**src/rtl/alu_op_sequencer_if.sv**
```systemverilog
// Command / ALU-datapath / result bundle for the 4-bit ALU issue sequencer.
// The slave modport is the sequencer's view; master is the host + ALU side.
interface alu_op_sequencer_if #(
  parameter int CNT_W = 8
);
  logic             Cmd_Valid;
  logic             Cmd_Ready;
  logic [3:0]       Cmd_Opcode;
  logic [3:0]       Cmd_A;
  logic [3:0]       Cmd_B;
  logic [3:0]       ALU_Sel;
  logic [3:0]       ALU_A;
  logic [3:0]       ALU_B;
  logic [3:0]       ALU_Out;
  logic             Res_Valid;
  logic             Res_Ready;
  logic [3:0]       Res_Data;
  logic [3:0]       Res_Opcode;
  logic             Res_Zero;
  logic [CNT_W-1:0] Op_Count;

  modport slave (
    input  Cmd_Valid, Cmd_Opcode, Cmd_A, Cmd_B, ALU_Out, Res_Ready,
    output Cmd_Ready, ALU_Sel, ALU_A, ALU_B,
           Res_Valid, Res_Data, Res_Opcode, Res_Zero, Op_Count
  );

  modport master (
    output Cmd_Valid, Cmd_Opcode, Cmd_A, Cmd_B, ALU_Out, Res_Ready,
    input  Cmd_Ready, ALU_Sel, ALU_A, ALU_B,
           Res_Valid, Res_Data, Res_Opcode, Res_Zero, Op_Count
  );
endinterface

```
**src/rtl/alu_op_sequencer.sv**
```systemverilog
// Issues one ALU command at a time, waits for the result to settle, returns it.
//   state  | meaning
//   S_IDLE | Cmd_Ready high, waiting for a command
//   S_WAIT | operands driven to the ALU, settle counter running down
//   S_RESP | result captured, Res_Valid high until the consumer takes it
module alu_op_sequencer #(
  parameter int SETTLE_CYCLES = 1,
  parameter int CNT_W         = 8
) (
  input  logic               clk,
  input  logic               rst,
  alu_op_sequencer_if.slave  bus
);

  typedef enum logic [1:0] {
    S_IDLE,
    S_WAIT,
    S_RESP
  } state_t;

  localparam logic [3:0] SETTLE_INIT = 4'(SETTLE_CYCLES - 1);

  state_t           state_q, state_d;
  logic             cmd_ready_q, cmd_ready_d;
  logic [3:0]       alu_sel_q, alu_sel_d;
  logic [3:0]       alu_a_q, alu_a_d;
  logic [3:0]       alu_b_q, alu_b_d;
  logic [3:0]       settle_q, settle_d;
  logic             res_valid_q, res_valid_d;
  logic [3:0]       res_data_q, res_data_d;
  logic [3:0]       res_opcode_q, res_opcode_d;
  logic             res_zero_q, res_zero_d;
  logic [CNT_W-1:0] op_count_q, op_count_d;

  always_ff @(posedge clk or posedge rst) begin
    if (rst) begin
      state_q      <= S_IDLE;
      cmd_ready_q  <= 1'b0;
      alu_sel_q    <= 4'b0000;
      alu_a_q      <= 4'b0000;
      alu_b_q      <= 4'b0000;
      settle_q     <= 4'b0000;
      res_valid_q  <= 1'b0;
      res_data_q   <= 4'b0000;
      res_opcode_q <= 4'b0000;
      res_zero_q   <= 1'b0;
      op_count_q   <= '0;
    end else begin
      state_q      <= state_d;
      cmd_ready_q  <= cmd_ready_d;
      alu_sel_q    <= alu_sel_d;
      alu_a_q      <= alu_a_d;
      alu_b_q      <= alu_b_d;
      settle_q     <= settle_d;
      res_valid_q  <= res_valid_d;
      res_data_q   <= res_data_d;
      res_opcode_q <= res_opcode_d;
      res_zero_q   <= res_zero_d;
      op_count_q   <= op_count_d;
    end
  end

  always_comb begin
    state_d      = state_q;
    alu_sel_d    = alu_sel_q;
    alu_a_d      = alu_a_q;
    alu_b_d      = alu_b_q;
    settle_d     = settle_q;
    res_valid_d  = res_valid_q;
    res_data_d   = res_data_q;
    res_opcode_d = res_opcode_q;
    res_zero_d   = res_zero_q;
    op_count_d   = op_count_q;

    case (state_q)
      S_IDLE: begin
        if (bus.Cmd_Valid && cmd_ready_q) begin
          alu_sel_d    = bus.Cmd_Opcode;
          alu_a_d      = bus.Cmd_A;
          alu_b_d      = bus.Cmd_B;
          res_opcode_d = bus.Cmd_Opcode;
          settle_d     = SETTLE_INIT;
          state_d      = S_WAIT;
        end
      end
      S_WAIT: begin
        if (settle_q == 4'd0) begin
          res_data_d  = bus.ALU_Out;
          res_zero_d  = (bus.ALU_Out == 4'b0000);
          res_valid_d = 1'b1;
          state_d     = S_RESP;
        end else begin
          settle_d = settle_q - 4'd1;
        end
      end
      S_RESP: begin
        if (res_valid_q && bus.Res_Ready) begin
          res_valid_d = 1'b0;
          op_count_d  = op_count_q + CNT_W'(1);
          state_d     = S_IDLE;
        end
      end
      default: state_d = S_IDLE;
    endcase

    // Ready is registered, so it tracks where the FSM is headed next cycle.
    cmd_ready_d = (state_d == S_IDLE);
  end

  assign bus.Cmd_Ready  = cmd_ready_q;
  assign bus.ALU_Sel    = alu_sel_q;
  assign bus.ALU_A      = alu_a_q;
  assign bus.ALU_B      = alu_b_q;
  assign bus.Res_Valid  = res_valid_q;
  assign bus.Res_Data   = res_data_q;
  assign bus.Res_Opcode = res_opcode_q;
  assign bus.Res_Zero   = res_zero_q;
  assign bus.Op_Count   = op_count_q;

endmodule

```
**src/flat_wrapper.sv**
```systemverilog
// flat-port wrapper written by rule: the top's interface ports become plain ports
module alu_op_sequencer_flat 
#(
  parameter int SETTLE_CYCLES = 1,
  parameter int CNT_W         = 8
)
  (clk, rst, bus_Cmd_Valid, bus_Cmd_Opcode, bus_Cmd_A, bus_Cmd_B, bus_ALU_Out, bus_Res_Ready, bus_Cmd_Ready, bus_ALU_Sel, bus_ALU_A, bus_ALU_B, bus_Res_Valid, bus_Res_Data, bus_Res_Opcode, bus_Res_Zero, bus_Op_Count);
  alu_op_sequencer_if #(.CNT_W(CNT_W)) bus_i ();
  input  logic clk;
  input  logic rst;
  input wire logic [$bits(bus_i.Cmd_Valid)-1:0] bus_Cmd_Valid;
  input wire logic [$bits(bus_i.Cmd_Opcode)-1:0] bus_Cmd_Opcode;
  input wire logic [$bits(bus_i.Cmd_A)-1:0] bus_Cmd_A;
  input wire logic [$bits(bus_i.Cmd_B)-1:0] bus_Cmd_B;
  input wire logic [$bits(bus_i.ALU_Out)-1:0] bus_ALU_Out;
  input wire logic [$bits(bus_i.Res_Ready)-1:0] bus_Res_Ready;
  output wire logic [$bits(bus_i.Cmd_Ready)-1:0] bus_Cmd_Ready;
  output wire logic [$bits(bus_i.ALU_Sel)-1:0] bus_ALU_Sel;
  output wire logic [$bits(bus_i.ALU_A)-1:0] bus_ALU_A;
  output wire logic [$bits(bus_i.ALU_B)-1:0] bus_ALU_B;
  output wire logic [$bits(bus_i.Res_Valid)-1:0] bus_Res_Valid;
  output wire logic [$bits(bus_i.Res_Data)-1:0] bus_Res_Data;
  output wire logic [$bits(bus_i.Res_Opcode)-1:0] bus_Res_Opcode;
  output wire logic [$bits(bus_i.Res_Zero)-1:0] bus_Res_Zero;
  output wire logic [$bits(bus_i.Op_Count)-1:0] bus_Op_Count;
  assign bus_i.Cmd_Valid = bus_Cmd_Valid;
  assign bus_i.Cmd_Opcode = bus_Cmd_Opcode;
  assign bus_i.Cmd_A = bus_Cmd_A;
  assign bus_i.Cmd_B = bus_Cmd_B;
  assign bus_i.ALU_Out = bus_ALU_Out;
  assign bus_i.Res_Ready = bus_Res_Ready;
  assign bus_Cmd_Ready = bus_i.Cmd_Ready;
  assign bus_ALU_Sel = bus_i.ALU_Sel;
  assign bus_ALU_A = bus_i.ALU_A;
  assign bus_ALU_B = bus_i.ALU_B;
  assign bus_Res_Valid = bus_i.Res_Valid;
  assign bus_Res_Data = bus_i.Res_Data;
  assign bus_Res_Opcode = bus_i.Res_Opcode;
  assign bus_Res_Zero = bus_i.Res_Zero;
  assign bus_Op_Count = bus_i.Op_Count;
  alu_op_sequencer #(.SETTLE_CYCLES(SETTLE_CYCLES), .CNT_W(CNT_W)) u_core (.clk(clk), .rst(rst), .bus(bus_i));
endmodule
```
**config.mk**
```make
export PLATFORM = ihp-sg13g2
export DESIGN_NAME = alu_op_sequencer_flat
export DESIGN_NICKNAME = d
export VERILOG_FILES = /design/src/rtl/alu_op_sequencer_if.sv /design/src/rtl/alu_op_sequencer.sv /design/src/flat_wrapper.sv
export SDC_FILE = /design/constraint.sdc
export NUM_CORES = 1
export LEC_CHECK = 0
export BUFFER_PORTS_ARGS = -buffer_cell sg13g2_buf_2
export CAP_MARGIN = 0
export CORE_MARGIN = 22
export CORE_UTILIZATION = 50
export DETAILED_ROUTE_END_ITERATION = 16
export PLACE_DENSITY_LB_ADDON = 0.1
export SETUP_SLACK_MARGIN = 0.2
export SLEW_MARGIN = 10
export SYNTH_ARGS = -nofsm -noshare
export SYNTH_HDL_FRONTEND = slang
export SYNTH_SLANG_ARGS = --single-unit
```
**constraint.sdc**
```tcl
create_clock -name clk -period 1.35 [get_ports clk]
set_input_delay 0.27 -clock clk [delete_from_list [all_inputs] [get_ports clk]]
set_output_delay 0.27 -clock clk [all_outputs]
set_load 0.05 [all_outputs]
```
Word-level counts from Yosys, hierarchy flattened --
Index checks and enable logic that the tools add are counted.
Word-level totals: register bits 33, input port bits 20, word-level logic and storage cells 41, output and inout bits 31
Cells by class: mux-type cells 10, reduce and logical (&&, ||, !) cells 13, $add $sub $neg 2, equality and inequality tests 6
Operators by type and width (number):
- 8-bit by 1-bit adder with 8-bit output (second input constant) | 1
- 4-bit zero test | 2
- 4-bit 2-to-1 mux | 2
- 4-bit case mux with 2 select lines | 1
- 2-bit 2-to-1 mux | 3
- 2-bit by 1-bit != test with 1-bit output (second input constant) | 3
- 2-bit case mux with 3 select lines | 1
- 2-bit AND reduction | 3
- 3-bit AND reduction | 2
- 2-bit zero test | 2
- 2-bit nonzero test | 2
- 4-bit by 1-bit subtractor with 4-bit output (second input constant) | 1
- 2-bit by 1-bit == test with 1-bit output (second input constant) | 1
- 2-bit == test (second input constant) | 1
- 1-bit logical AND | 2
- 1-bit 2-to-1 mux | 2
- 2-bit != test (second input constant) | 1
- 1-bit case mux with 2 select lines | 1

Depth between registers and ports, before layout --
Gate-level depths: netlist (run 1).
word-level depth 4, mapped depth 4, mapped depth without buffers 4

Worst setup path before layout (run 1) --
No wires, ideal clock.
kind reg2reg, start point register u_core.op_count_q[0], in the netlist u_core.bus.Op_Count[0], end point register u_core.op_count_q[7], in the netlist u_core.bus.Op_Count[7], buffers on the path 0, stages on the path, launching flop included 5, period minus slack after synthesis 1.048 ns, required time 1.221 ns, setup time 0.129 ns, data arrival time 0.918 ns, path slack 0.302 ns, cells stage by stage dfrbpq_1 > nand4_1 > nor3_2 > nand4_1 > xnor2_1
On the way: longest elaborated chain between the ends 1
RTL lines:
- start: declaration | line alu_op_sequencer.sv:33 | logic [CNT_W-1:0] op_count_q, op_count_d;
- start signal: assignment | line alu_op_sequencer.sv:59 | op_count_q <= op_count_d;
- 8-bit by 1-bit adder with 8-bit output | line alu_op_sequencer.sv:99 | op_count_d = op_count_q + CNT_W'(1);
No other way between the ends. A chain may end at the register's enable or synchronous reset.

Final worst setup path (run 1) --
Same ends and word-level chain as after synthesis.

==> results of run 1 <==
## layout by cell type, fill, tap and decap left out, drive strengths merged
cell type | netlist | layout
buf | 5 | 66
nor3 | 5 | 5
o21ai | 5 | 5
or2 | 1 | 1
xnor2 | 6 | 6
nand4 | 3 | 3
mux2 | 17 | 17
inv | 4 | 11
nor2 | 6 | 6
nor4 | 1 | 1
and2 | 3 | 3
nand2b | 4 | 4
dfrbpq | 33 | 33
xor2 | 2 | 2
nand3 | 2 | 2
a21o | 2 | 2
nor2b | 1 | 1
nand2 | 8 | 8
## sequential cells by signal (all words and copies together) (netlist names)
register	count
u_core.bus.ALU_B	4
u_core.bus.Res_Valid	1
u_core.settle_q	4
u_core.bus.Op_Count	8
u_core.bus.Cmd_Ready	1
u_core.bus.Res_Data	4
u_core.bus.ALU_A	4
u_core.bus.Res_Zero	1
u_core.state_q	2
u_core.bus.Res_Opcode	4
## power by group
group | switching, mW | internal [mW] | total (mW)
Clock | 0.235 | 0.259 | 0.494
Combinational | 0.922 | 0.486 | 1.41
Sequential | 0.162 | 1.82 | 1.98
Total | 1.32 | 2.57 | 3.89
## worst max-delay path: stages (launching register included)
cell and delay (ns):
dfrbpq_1 0.24, nand4_1 0.15, nor3_2 0.16, nand4_1 0.16, xnor2_1 0.11
## worst min-delay path by stage
stage               depth (start not counted)                     end  slack, ns                    from
floorplan                                   2      u_core.settle_q[3]       0.27      u_core.settle_q[3]
global placement                            1  u_core.bus.Op_Count[7]       0.27  u_core.bus.Op_Count[7]
detailed placement                          1  u_core.bus.Op_Count[7]       0.28  u_core.bus.Op_Count[7]
CTS                                         2     u_core.bus.ALU_B[0]       0.23            bus_Cmd_B[0]
global route                                2     u_core.bus.ALU_B[0]       0.22            bus_Cmd_B[0]
finish                                      2     u_core.bus.ALU_B[0]       0.24            bus_Cmd_B[0]
## metal layers
| metal | vias up | part of all wire | global-route usage |
|---|---|---|---|
| Metal5 | - | 0 | 0 |
| Metal4 | 0 | 0.0048 | 0 |
| Metal3 | 6 | 0.46 | 0.0814 |
| Metal2 | 418 | 0.53 | 0.132 |
| Metal1 | 520 | - | - |
## stage by stage
step | setup slack, ns | instances
after global routing | 0.336 | 176
after floorplan | 0.300 | 108
final | 0.415 | 176
after detailed placement | 0.275 | 160
after CTS | 0.406 | 176
after global placement | 0.326 | 160
## cell families after synthesis
family | count (synthesis)
AND/OR/NAND/NOR | 34
flip-flops | 33
multiplexers | 17
buffers and inverters | 9
XOR/XNOR | 8
AO/OA/AOI/OAI | 7
## cell type report
cell class / count / area (um2)
clock buffers: 9 / 131
clock inverters: 7 / 38.1
flip-flops and latches: 33 / 1620
fillers: 237 / 1680
repair buffers: 57 / 504
inverters: 4 / 21.8
multi-input cells: 66 / 809
==> impl_metrics.py, run 1 <==
metrics = {
    "setup_path": {
        "worstSetupStartpoint": "u_core.bus.Op_Count[0]",
        "cp-endpoint": "u_core.bus.Op_Count[7]",
        "required_ns": 1.45,
        "cp-start-kind": "register",
        "r2r-start": "u_core.bus.Op_Count[0]",
        "critical_path_class": "reg2reg",
        "cp_data_arrival_time_ns": 1.03,
        "r2r-end": "u_core.bus.Op_Count[7]",
        "r2r.worst_path.cells": 4,
        "cp_max_fo": 6,
        "r2r_setup_slack_ns": 0.42,
        "end_kind": "register",
    },
    "detailed_routing": {
        "num_vias": 944,
        "ant_nets": 0,
        "drt_wl_total_um": 4570,
        "firstDrtPassIters": 2,
        "via_per_inst": 5.36,
        "metal2_length_um": 2440,
        "drtIter0Drc": 41,
        "route.metal4.wl_um": 22,
        "post_drt_wl_per_cell_um": 26.0,
        "route.metal3.wl_um": 2110,
        "drc": 0,
    },
    "sta": {
        "fmax_ghz": 1.07,
        "drv_fanout": 0,
        "setup_tns_ns": 0,
        "clock_skew_ns": 0.00410,
        "layout_min_cycle_time_ns": 0.935,
        "hold_ws_ns": 0.240,
        "maxSlewHeadroom": 0.912,
        "tightest_slew_ns": 0.220,
        "setup_viol": 0,
        "fin_crit_sh": 0.692,
        "rsz0062_at_grt": "false",
        "final_max_slew_viol_count": 0,
        "hold_violations": 0,
    },
    "global_routing": {
        "grtUsageTotal": 0.0518,
        "overflow": 0,
        "grt_pass1_vias": 1065,
        "grt_max_degree": 9,
        "antenna_found_initial": 0,
        "grt_first_pass_wirelength_um": 6970,
    },
    "floorplan": {
        "pin_count": 51,
        "tapCellCount": 0,
        "start_util": 0.521,
        "dieArea_um2": 13200,
        "rows": 18,
        "die_w_um": 115,
        "die_h_um": 115,
        "core_um2": 4800,
    },
    "finish": {
        "drive_gt1_frac": 0.358,
        "n_antenna_cell": 0,
        "nets": 191,
        "area_growth_pct": 24.8,
        "finish.utilization": 0.650,
        "final_area_um2": 3120,
    },
    "place": {
        "io_buffers": 50,
        "dpl.hpwl_um": 3670,
        "routabilityCongestion": 0.526,
        "dpl_cell_area_um2": 2950,
    },
    "synth": {
        "netlist_area_um2": 2500,
        "yosys_warnings": 1,
        "synth.ff_latch_count": 33,
        "synth_top_cell_by_area": "dfrbpq_1",
        "synthXorXnorAreaFrac": 0.0464,
        "synth_compound_area_frac": 0.0283,
        "synth_comb_area_leader": "simple AND/OR/NAND/NOR gates",
        "syn_nets": 128,
        "synthCells": 108,
        "synth_most_common_cell": "dfrbpq_1",
        "seq_area_frac_synth": 0.647,
        "synth_cell_types": 22,
        "syn_avg_cell_area_um2": 23.2,
        "synth_ff_type": "dfrbpq_1",
        "yosys.area_share.simple": 0.126,
        "ys_top_cells_by_count": "dfrbpq_1, mux2_1, nand2_1",
        "synthMuxAreaShare": 0.123,
        "synthTopCellsByArea": "dfrbpq_1, mux2_1, xnor2_1",
        "synth_top_area_frac": 0.647,
    },
    "pwr": {
        "power_mw": 3.89,
        "vdd_ir_drop_max_mv": 11.9,
        "p_per_area_nw_per_um2": 1250,
        "leakage_nw": 124,
    },
    "status": {
        "status": "complete, no violations",
    },
    "clock_tree": {
        "cts_tree": "built",
        "cts_buffers": 9,
        "cts_resized": 0,
        "clk_pin_slew_worst_paths_ns": 0.04,
        "cts.htree.levels": 3,
        "cts_root_buffer": "buf_4",
        "hold_buffers": 0,
        "clock_sinks": 33,
        "clock_path_buffers": 2,
        "postCtsSetupBuffers": 0,
        "clk_latency_ns": 0.22,
    },
    "hold_path": {
        "hp-class": "in2reg",
    },
    "flow_run": {
        "maxCapViolCount": 0,
    },
}
(Power assumes the default switching activity.)
==> run 2, diff against run 1 <==
Clock period 1.35 ns to 0.9 ns, I/O delays scaled along.
==> impl_metrics.py, run 2 (synthesized netlist as in run 1, its figures left out) <==
metrics = {
    "finish": {
        "stdcell_count": 220,
        "area_growth_pct": 65.7,
        "fillers": 135,
        "largest_reg_flops": 8,
        "seq_area_um2": 1670,
        "nets": 235,
        "n_antenna_cell": 0,
        "finish.utilization": 0.863,
        "multi_input_area_um2": 864,
        "final_cell_mix": "buf_8, buf_1, buf_2, dfrbpq_2, mux2_1",
        "drive_gt1_frac": 0.577,
    },
    "setup_path": {
        "r2r-start": "u_core.state_q[0]",
        "critical_path_class": "reg2reg",
        "required_ns": 1.00,
        "cp_max_fo": 3,
        "cp_data_arrival_time_ns": 0.96,
        "r2r.worst_path.cells": 5,
        "r2r-end": "u_core.bus.Op_Count[2]",
        "r2r_setup_slack_ns": 0.04,
        "end_kind": "register",
        "cp-start-kind": "register",
    },
    "floorplan": {
        "die_h_um": 115,
        "dieArea_um2": 13200,
        "die_w_um": 115,
        "tapCellCount": 0,
        "rows": 18,
        "pin_count": 51,
        "core_um2": 4800,
        "start_util": 0.521,
    },
    "sta": {
        "setup_tns_ns": 0,
        "hold_violations": 0,
        "layout_min_cycle_time_ns": 0.862,
        "tightest_slew_ns": 0.205,
        "fmax_ghz": 1.16,
        "clock_skew_ns": 0.00577,
        "maxSlewHeadroom": 0.918,
        "final_max_slew_viol_count": 0,
        "rsz0062_at_grt": "true",
        "setup_viol": 0,
        "drv_fanout": 0,
        "hold_ws_ns": 0.151,
        "fin_crit_sh": 0.957,
    },
    "detailed_routing": {
        "num_vias": 1161,
        "post_drt_wl_per_cell_um": 29.0,
        "drtIter0Drc": 56,
        "ant_nets": 0,
        "drc": 0,
        "firstDrtPassIters": 4,
        "drt_wl_total_um": 6380,
        "route.metal3.wl_um": 2490,
        "metal2_length_um": 3810,
        "via_per_inst": 5.28,
        "route.metal4.wl_um": 79,
        "route.top_layer_used": "Metal4",
    },
    "pwr": {
        "power.internal_mw": 5.17,
        "leakage_nw": 93.3,
        "p_per_area_nw_per_um2": 1830,
        "swShare": 0.316,
        "combinationalPowerShare": 0.482,
        "clkPwrFrac": 0.101,
        "vdd_ir_drop_max_mv": 16.4,
        "power_mw": 7.56,
        "seq_power_share": 0.417,
        "p_sw_mw": 2.39,
    },
    "global_routing": {
        "antenna_found_initial": 0,
        "grt_first_pass_wirelength_um": 8190,
        "overflow": 0,
        "grt_pass1_vias": 1165,
        "grtUsageTotal": 0.0623,
        "grt_max_degree": 9,
    },
    "place": {
        "routabilityCongestion": 0.522,
        "post-place-cells": 167,
        "io_buffers": 50,
        "dpl.hpwl_um": 3580,
    },
    "clock_tree": {
        "clk_pin_slew_worst_paths_ns": 0.04,
        "cts_buffers": 9,
        "clock_path_buffers": 2,
        "cts_tree": "built",
        "cts.htree.levels": 3,
        "cts_root_buffer": "buf_4",
        "hold_buffers": 0,
        "clock_sinks": 33,
        "clk_latency_ns": 0.22,
    },
    "status": {
        "status": "complete, no violations",
    },
    "flow_run": {
        "maxCapViolCount": 0,
    },
    "hold_path": {
        "min_from": "bus_Cmd_B[0]",
        "hp-class": "in2reg",
        "hold_depth": 2,
        "hold-path-endpoint": "u_core.bus.ALU_B[0]",
    },
}
-- run 2: cell types whose count changed in the layout (fill, tap and decap cells not counted), sizes merged --
cell  delta
buf     +44
-- run 2: worst max path at each step --
stage / start / to / slack [ns]
4_1_cts: u_core.state_q[0] / u_core.bus.Op_Count[7] / 0.06
2_1_floorplan: u_core.bus.Cmd_Ready / u_core.bus.Res_Opcode[3] / -0.05
3_3_place_gp: bus_Cmd_Valid / u_core.bus.Res_Opcode[2] / 0.05
5_1_grt: u_core.state_q[0] / u_core.bus.Op_Count[2] / 0.007
6_report: u_core.state_q[0] / u_core.bus.Op_Count[2] / 0.04
3_5_place_dp: bus_Cmd_Valid / u_core.bus.Res_Opcode[1] / 0.02
-- run 2: area by class of cell --
type                    instances  area share
clock buffers                   9      0.0315
clock inverters                 7     0.00919
inverters                       4     0.00569
multi-input cells              66       0.208
flip-flops and latches         33       0.404
repair buffers                101       0.341
-- run 2: routing by layer --
layer	GRT usage	up-vias
Metal1	-	609
Metal2	0.172	536
Metal3	0.0885	16
Metal4	0	0
Metal5	0	-
-- run 2: power groups by stage --
| stage | clock, mW | sequential, mW | combinational, mW |
|---|---|---|---|
| after floorplan | 0 | 3.80 | 0.791 |
| after global placement | 0 | 2.97 | 2.25 |
| after detailed placement | 0 | 2.98 | 2.27 |
| after CTS | 0.757 | 3.13 | 3.28 |
| after global routing | 0.842 | 3.19 | 3.79 |
| final | 0.762 | 3.16 | 3.65 |
-- run 2: through the flow --
step | cell area [um2] | setup slack [ns]
6_report | 4140 | 0.0383
5_1_grt | 4140 | 0.00743
4_1_cts | 3950 | 0.0643
3_5_place_dp | 3060 | 0.0236
3_3_place_gp | 3060 | 0.0498
2_1_floorplan | 2540 | -0.0455
-- run 2: critical path, stage by stage, from the launching register on --
cell and delay [ns]:
dfrbpq_2 0.20, nand2b_2 0.14, nor2_2 0.09, buf_2 0.11, nand3_1 0.10, xnor2_1 0.11
-- run 2: timing repair --
action,4_1_cts,5_1_grt
cloned,0,0
pin swaps,11,7
endpoints found under the setup margin,63,64
setup buffers,23,14
resized for setup,94,20
